[src/rtl/byte_pair_assembler_pkg.sv]
// Shared definitions for the byte-pair assembler: data widths and FSM encoding.
package byte_pair_assembler_pkg;

  localparam int BYTE_W = 8;
  localparam int WORD_W = 16;

  typedef enum logic [1:0] {
    WAIT_FIRST  = 2'd0,
    WAIT_SECOND = 2'd1,
    FULL        = 2'd2
  } state_t;

endpackage

[src/rtl/byte_pair_assembler.sv]
// Packs a stream of bytes into 16-bit words with ready/valid handshakes on both
// sides; a word in FULL may be drained and a new first byte taken in one cycle.
module byte_pair_assembler
  import byte_pair_assembler_pkg::*;
#(
  parameter int LOW_FIRST = 1
) (
  input  logic              clk,
  input  logic              resetN,
  input  logic              flush,
  input  logic [BYTE_W-1:0] byteIn,
  input  logic              byteValid,
  output logic              byteReady,
  output logic [WORD_W-1:0] wordOut,
  output logic              wordValid,
  input  logic              wordReady,
  output logic [7:0]        wordCount
);

  state_t            state_reg, state_next;
  logic [WORD_W-1:0] word_reg, word_next;
  logic [7:0]        count_reg, count_next;
  logic              byte_xfer;
  logic              word_xfer;

  // Writes one byte into the selected half, leaving the other half untouched.
  function automatic logic [WORD_W-1:0] place_byte(input logic [WORD_W-1:0] w,
                                                   input logic [BYTE_W-1:0] b,
                                                   input logic              to_low);
    logic [WORD_W-1:0] r;
    r = w;
    if (to_low) r[BYTE_W-1:0] = b;
    else        r[WORD_W-1:BYTE_W] = b;
    return r;
  endfunction

  localparam logic FIRST_LOW = (LOW_FIRST != 0);

  assign byteReady = (state_reg != FULL) || wordReady;
  assign wordValid = (state_reg == FULL);
  assign wordOut   = word_reg;
  assign wordCount = count_reg;

  assign byte_xfer = byteValid && byteReady;
  assign word_xfer = wordValid && wordReady;

  always_comb begin
    state_next = state_reg;
    word_next  = word_reg;
    count_next = count_reg;
    if (flush) begin
      // Flush wins over any handshake seen in the same cycle.
      state_next = WAIT_FIRST;
    end else begin
      case (state_reg)
        WAIT_FIRST: begin
          if (byte_xfer) begin
            word_next  = place_byte(word_reg, byteIn, FIRST_LOW);
            state_next = WAIT_SECOND;
          end
        end
        WAIT_SECOND: begin
          if (byte_xfer) begin
            word_next  = place_byte(word_reg, byteIn, !FIRST_LOW);
            state_next = FULL;
          end
        end
        FULL: begin
          if (word_xfer) begin
            count_next = count_reg + 8'd1;
            if (byte_xfer) begin
              word_next  = place_byte(word_reg, byteIn, FIRST_LOW);
              state_next = WAIT_SECOND;
            end else begin
              state_next = WAIT_FIRST;
            end
          end
        end
        default: state_next = WAIT_FIRST;
      endcase
    end
  end

  always_ff @(posedge clk or negedge resetN) begin
    if (!resetN) begin
      state_reg <= WAIT_FIRST;
      word_reg  <= '0;
      count_reg <= '0;
    end else begin
      state_reg <= state_next;
      word_reg  <= word_next;
      count_reg <= count_next;
    end
  end

endmodule

[config.mk]
export PLATFORM = asap7
export DESIGN_NAME = byte_pair_assembler
export DESIGN_NICKNAME = d
export VERILOG_FILES = /design/src/rtl/byte_pair_assembler_pkg.sv /design/src/rtl/byte_pair_assembler.sv
export SDC_FILE = /design/constraint.sdc
export NUM_CORES = 1
export LEC_CHECK = 0
export ABC_AREA = 1
export BUFFER_PORTS_ARGS = -buffer_cell BUFx2_ASAP7_75t_R
export CAP_MARGIN = 10
export CORE_MARGIN = 1
export CORE_UTILIZATION = 43
export CORNER = BC
export CTS_BUF_LIST = BUFx2_ASAP7_75t_R BUFx4_ASAP7_75t_R BUFx8_ASAP7_75t_R
export DETAILED_ROUTE_END_ITERATION = 7
export GPL_ROUTABILITY_DRIVEN = 0
export PLACE_DENSITY = 0.77
export SLEW_MARGIN = 20
export SYNTH_ARGS = -nofsm -noshare
export SYNTH_HDL_FRONTEND = slang
export SYNTH_SLANG_ARGS = --single-unit
[constraint.sdc]
# times in ps, capacitances in fF
create_clock -name clk -period 405 [get_ports clk]
set_input_delay 60.75 -clock clk [delete_from_list [all_inputs] [get_ports clk]]
set_output_delay 60.75 -clock clk [all_outputs]
set_load 1 [all_outputs]
== Yosys cells after proc, flatten, opt, wreduce, memory -nomap -nowiden ==
Cells that the tools add are included.

* Flip-flop bits (word level): 26
* Input bits: 13
* Output and inout port bits: 26
* Word-level logic and storage cells: 35

* Add/subtract/negate cells: 1
* Eq/ne operators: 8
* Muxes and demuxes: 10
* Bitwise operators: 2
* Reduce and logical (&&, ||, !) cells: 10

{| class="wikitable"
|+ Operators by type and width
! operator !! number
|-
| 16-bit case mux with 3 select lines || 1
|-
| 16-bit two-way mux || 2
|-
| 8-bit by 1-bit adder with 8-bit output (second input constant) || 1
|-
| 2-bit two-way mux || 4
|-
| 8-bit two-way mux || 1
|-
| 4-bit AND reduction || 2
|-
| 3-bit inequality test (second input constant) || 2
|-
| 2-bit case mux with 3 select lines || 1
|-
| 3-bit AND reduction || 2
|-
| 2-bit inequality test (second input constant) || 2
|-
| 3-bit by 2-bit inequality test with 1-bit output (second input constant) || 1
|-
| 3-bit nonzero test || 1
|-
| 2-bit by 1-bit equality test with 1-bit output (second input constant) || 1
|-
| 2-bit equality test (second input constant) || 1
|-
| 1-bit logical AND || 2
|-
| 2-bit logical NOT || 1
|-
| 2-bit by 1-bit inequality test with 1-bit output (second input constant) || 1
|-
| 1-bit NOT || 2
|-
| 2-bit nonzero test || 1
|-
| 1-bit logical OR || 1
|-
| 1-bit two-way mux || 1
|}

== Logic depth before layout (Yosys ltp) ==
Gate-level depths: netlist of run 1.

* Depth after elaboration: 7
* Gate-level depth with buffers: 7
* Mapped depth without buffers: 6

== Worst setup path after synthesis of run 1 ==
OpenSTA, ideal clock, no wires.

* Kind: input-to-reg
* Start point: input port flush
* End point: register word_reg[11] (netlist: wordOut[11])
* Library setup time: 15.3 ps
* Data arrival time: 146.3 ps
* Required time: 389.7 ps
* Path slack: 243.4 ps
* Stages: 6
* Path buffers: 2
* Cells stage by stage: INVx1 > AND4x1 > BUFx3 > BUFx4f > NAND2x1 > OAI21x1

* Word-level cells in the longest chain between the ends: 2

{| class="wikitable"
|+ RTL lines
! element !! line !! text
|-
| from (decl) || byte_pair_assembler.sv:10 || <nowiki>input logic flush,</nowiki>
|-
| 1-bit NOT (no source line) || - ||
|-
| 4-bit AND reduction (no source line) || - ||
|-
| to (signal assigned) || byte_pair_assembler.sv:91 || <nowiki>word_reg <= word_next;</nowiki>
|-
| to (decl) || byte_pair_assembler.sv:21 || <nowiki>logic [WORD_W-1:0] word_reg, word_next;</nowiki>
|}

Every way passes these cells.
A chain may end at the register's enable or synchronous reset.

== Final worst setup path of run 1 ==
* Start point: register state_reg[0]
* End point: output port byteReady

* Word-level cells in the longest chain between the ends: 2

{| class="wikitable"
|+ RTL lines
! element !! line !! text
|-
| from (decl) || byte_pair_assembler.sv:20 || <nowiki>state_t state_reg, state_next;</nowiki>
|-
| from (signal assigned) || byte_pair_assembler.sv:90 || <nowiki>state_reg <= state_next;</nowiki>
|-
| 2-bit inequality test || byte_pair_assembler.sv:39 || <nowiki>assign byteReady = (state_reg != FULL) || wordReady;</nowiki>
|-
| 1-bit logical OR || byte_pair_assembler.sv:39 ||
|-
| to (decl) || byte_pair_assembler.sv:13 || <nowiki>output logic byteReady,</nowiki>
|}

Every way passes these cells.

==> reports/results.tsv, run 1 <==
stage	metric	value	unit
routing	dr.first_iter.drc_count	23	
layout	layout.nets	228	
clock_tree	cts_resized	0	
yosys	synthFlopType	DFFASRHQNx1	
floorplanning	placement_rows	25	
clock_tree	clk_pin_slew	29	ps
yosys	async_flop_share	100	%
worst_hold_path	hold_path_class	input pin to asynchronous set/reset pin	
setup_path	cp.required	344	ps
power	power.density	9130	mW/mm^2
timing	fin_crit	235	ps
clock_tree	htree_levels	1	
routing	dr.pass1.iters	2	
clock_tree	clk_latency	36	ps
timing	fmax	4.25	GHz
routing	drc	0	
global_routing	grt_max_degree	27	
yosys	yosysMostFrequentCell	NAND2x1	
floorplanning	die_area	81.6	sq um
floorplanning	die_h	9.04	um
layout	syn_to_final_growth	24.0	%
clock_tree	cts-root-buf	BUFx2	
floorplanning	initial_core_util	45.3	%
clock_tree	cts_buffers	3	
timing	setup_ws	170	ps
setup_path	cp-start-kind	register	
global_routing	grt_pass1_vias	1305	
yosys	synth_common_cells	NAND2x1 (35), INVx1 (29), DFFASRHQNx1 (26)	
flow_run	maxCapViolations	0	
yosys	yosysWarnings	1	
timing	slew_headroom	58.3	%
layout	largest_reg_flops	16	
yosys	ys_types	21	
clock_tree	cts_setup_buffers	0	
yosys	synthesis.area	21.3	sq um
layout	antennaDiodeCount	0	
yosys	yosysTopAreaCellShare	46.3	%
clock_tree	cts_tree	built	
power	ir_worst_vdd	1.65	mV
place	place_ws	194	ps
timing	slew_viol_final	0	
yosys	netlist_instances	151	
timing	finalHoldViolCount	0	
yosys	ys_seq_area_share	46.3	%
timing	period_share	58.1	%
timing	worst_pin_slew	134	ps
yosys	ys_seq_elements	26	
routing	vias	1340	
clock_tree	clock_sinks	26	
setup_path	crit_path_end_kind	output pin	
floorplanning	io_pins	39	
status	status	finished, final reports clean	
layout	drive_gt1_share	29.1	%
timing	finalSetupViolCount	0	
setup_path	critPathKind	register to output pin	
power	power_leakage	12.0	nW
global_routing	grt_overflow	0	
place	portBuffers	38	
place	hpwl	271	um
clock_tree	clockBufferDepth	2	
routing	finalWirelength	327	um
global_routing	grt_pass1_wl	538	um
routing	via_per_inst	5.10	
routing	ant_nets	0	
timing	rsz0062_at_grt	no	
floorplanning	die-width	9.04	um
clock_tree	ctsHoldBuffers	0	
setup_path	arrival	174	ps
timing	fin_worst_skew	2.73	ps
yosys	synth_area_leaders	DFFASRHQNx1 (46%), NAND2x1 (14%), NAND3x1 (6.8%)	
global_routing	grtUsageTotal	5.28	%
yosys	yosysTopAreaCell	DFFASRHQNx1	
floorplanning	core	47.0	sq um
yosys	syn_area_per_cell	0.141	sq um
setup_path	crit_fanout	11	
routing	post_drt_wl_per_cell	1.24	um
timing	tns	0	ps
[final cells by class]
type                       count  area [sq um]
clock buffer                   3         0.219
tie                           26          1.14
sequential                    26          9.86
fill                         271          20.6
inverter                      32          1.46
tap                           50          1.46
timing repair buffer          38          2.77
multi-input combinational     88          9.49
[layer usage]
metal / vias to the layer above / global-route usage, % / wire, um
M7: - / 0 / 0
M6: 0 / 0 / 0
M5: 0 / 3.22 / 28
M4: 29 / 1.30 / 17
M3: 60 / 10.2 / 153
M2: 700 / 11.2 / 127
M1: 551 / - / -
[worst max-delay path: stages, from the launching register on]
cell,delay [ps]
DFFASRHQNx1,74
INVx3,20
NOR2x2,13
NAND2x1,15
BUFx2,16
[final timing paths]
check,startpoint,to,slack [ps],cells after the start
max in group asynchronous,resetN,wordOut[7],354,1
setup reg to reg,state_reg[0],wordOut[6],190,6
min in group clk,byteIn[6],wordOut[14],36,3
setup / recovery,state_reg[0],byteReady,170,4
hold / removal,resetN,wordOut[11],32,1
hold reg to reg,wordOut[9],wordOut[9],39,1
[placed cells by master, fill, tap and decap left out, types with 2 or more instances in the layout]
cell type	count
BUFx2	41
INVx1	29
NOR2x2	3
XOR2x2	3
NAND2x2	2
NOR2x1	8
DFFASRHQNx1	26
AO21x1	2
NAND2x1	35
TIEHIx1	26
AOI21x1	4
OA21x2	9
OAI21x1	10
NAND3x1	9
INVx2	2
[power by group]
group	internal [mW]	leakage [nW]	switching, mW
logic	0.0400	8.97	0.0446
registers	0.105	2.94	0.0143
clock network	0.0102	0.130	0.0271
total	0.155	12.0	0.0860
[logic make-up after synthesis]
kind of cell	share of synthesized area (%)
DFF	46.3
other	0.205
AOI/OAI and AO/OA	12.8
xor gates and xnor gates	2.26
buffers and inverters	8.90
and+or+nand+nor	29.5
[per-stage QoR]
| stage | instances | power, mW | hold slack, ps | util [%] | area, sq um |
|---|---|---|---|---|---|
| 3_5_place_dp | 260 | 0.207 | 38.0 | 55.7 | 26.2 |
| 4_1_cts | 263 | 0.243 | 32.4 | 56.1 | 26.4 |
| 5_1_grt | 263 | 0.250 | 32.6 | 56.1 | 26.4 |
| 6_report | 263 | 0.241 | 32.2 | 56.1 | 26.4 |
| 3_3_place_gp | 260 | 0.206 | 38.2 | 55.7 | 26.2 |
| 2_1_floorplan | 176 | 0.176 | 36.9 | - | 22.4 |
Note: power is estimated with default switching activity, not from simulation.
==> inputs of run 2 (changes only) <==
==> constraint.sdc (replaced) <==
# times in ps, capacitances in fF
create_clock -name clk -period 240 [get_ports clk]
set_input_delay 36 -clock clk [delete_from_list [all_inputs] [get_ports clk]]
set_output_delay 36 -clock clk [all_outputs]
set_load 1 [all_outputs]
==> reports/results.tsv, run 2 (same netlist as run 1, synthesis figures left out) <==
stage	metric	value	unit
setup_path	crit_path_end_kind	output pin	
setup_path	slowest_stage	DFFASRHQNx1	
place	place_ws	71.0	ps
clock_tree	cts_buffers	3	
clock_tree	cts_tree	built	
routing	wl_m4	21	um
worst_hold_path	hold_path_class	input pin to asynchronous set/reset pin	
power	power_leakage	12.4	nW
routing	wl_m3	170	um
clock_tree	htree_levels	1	
setup_path	reg2reg_to	wordCount[5]	
routing	post_drt_wl_per_cell	1.28	um
routing	dr.pass1.iters	2	
timing	setup_ws	53.4	ps
setup_path	crit_fanout	5	
layout	syn_to_final_growth	26.0	%
floorplanning	placement_rows	25	
setup_path	critPathKind	register to output pin	
global_routing	grt_pass1_wl	588	um
timing	slew_viol_final	0	
routing	drc	0	
setup_path	regToRegSetupSlack	68	ps
setup_path	r2r_cells	6	
global_routing	grt_pass1_vias	1412	
layout	largest_reg_flops	16	
layout	final_cell_mix	BUFx2 (41), NAND2x1 (35), INVx1 (29), DFFASRHQNx1 (26), TIEHIx1 (26)	
clock_tree	cts_setup_buffers	0	
timing	finalHoldViolCount	0	
layout	drive_gt1_share	30.4	%
clock_tree	clock_sinks	26	
layout	layout.nets	231	
clock_tree	cts-root-buf	BUFx2	
setup_path	crit_chain	NOR2x2 -> NAND2x1 -> BUFx2	
timing	tns	0	ps
timing	worst_pin_slew	83.5	ps
timing	fin_worst_skew	2.96	ps
timing	slew_headroom	73.9	%
layout	utilization	57.1	%
place	hpwl	287	um
clock_tree	clk_latency	36	ps
setup_path	reg2reg_from	state_reg[1]	
routing	drt-m2-wl	122	um
place	portBuffers	38	
layout	antennaDiodeCount	0	
layout	design_area	26.8	sq um
setup_path	cp.required	204	ps
floorplanning	core	47.0	sq um
timing	fmax	5.36	GHz
clock_tree	ctsHoldBuffers	0	
routing	finalWirelength	342	um
setup_path	cp-start-kind	register	
floorplanning	die-width	9.04	um
power	finalPower	0.429	mW
layout	layout_commonest_cell	BUFx2	
status	status	finished, final reports clean	
floorplanning	die_h	9.04	um
power	power.density	16000	mW/mm^2
timing	period_share	77.7	%
timing	rsz0062_at_grt	no	
flow_run	maxCapViolations	0	
clock_tree	clk_pin_slew	31	ps
floorplanning	die_area	81.6	sq um
power	ir_worst_vdd	2.94	mV
clock_tree	clockBufferDepth	2	
setup_path	crit_path_max_incr_delay	64	ps
routing	ant_nets	0	
floorplanning	initial_core_util	45.3	%
routing	vias	1390	
clock_tree	cts_resized	0	
timing	finalSetupViolCount	0	
routing	via_per_inst	5.21	
global_routing	grtUsageTotal	5.73	%
timing	fin_crit	187	ps
global_routing	grt_max_degree	27	
place	place_area	26.4	sq um
floorplanning	io_pins	39	
routing	dr.first_iter.drc_count	22	
global_routing	grt_overflow	0	
setup_path	arrival	151	ps
-- run 2: layer usage --
| layer | up-vias | share of wire (%) | global-route usage (%) |
|---|---|---|---|
| M7 | - | 0 | 0 |
| M4 | 30 | 6.1 | 1.56 |
| M5 | 0 | 8.2 | 3.44 |
| M2 | 731 | 36 | 11.5 |
| M3 | 71 | 50 | 11.6 |
| M6 | 0 | 0 | 0 |
| M1 | 558 | - | - |
-- run 2: how the worst max path moves through the flow --
stage	from	endpoint	slack, ps	depth (start not counted)
3_5_place_dp	state_reg[1]	wordCount[5]	71	6
3_3_place_gp	state_reg[1]	wordCount[5]	74	6
2_1_floorplan	state_reg[1]	wordCount[5]	80	6
6_report	state_reg[1]	byteReady	53	3
4_1_cts	state_reg[1]	byteReady	53	3
5_1_grt	state_reg[1]	byteReady	48	3
-- run 2: area by class of cell --
| class | instances | area, sq um |
|---|---|---|
| multi-input combinational | 88 | 9.49 |
| tap | 50 | 1.46 |
| fill | 281 | 20.2 |
| sequential | 26 | 9.86 |
| timing repair buffer | 41 | 3.03 |
| inverter | 32 | 1.46 |
| clock buffer | 4 | 0.394 |
| tie | 26 | 1.14 |
-- run 2: report_power, final --
part	total, mW	internal, mW	switching, mW
Clock	0.0834	0.0359	0.0475
Combinational	0.146	0.0684	0.0779
Sequential	0.199	0.177	0.0220
Total	0.429	0.281	0.147
-- run 2: per-stage QoR --
stage,hold slack [ps],instances
floorplan,19.1,176
global placement,37.8,263
detailed placement,38.0,263
CTS,5.17,267
global route,3.44,267
finish,4.32,267
-- run 2: critical path, delay by kind of cell (launching register included) --
kind,cells,cell delay [ps]
DFF,1,64
and+or+nand+nor,2,33
buffers and inverters,1,16
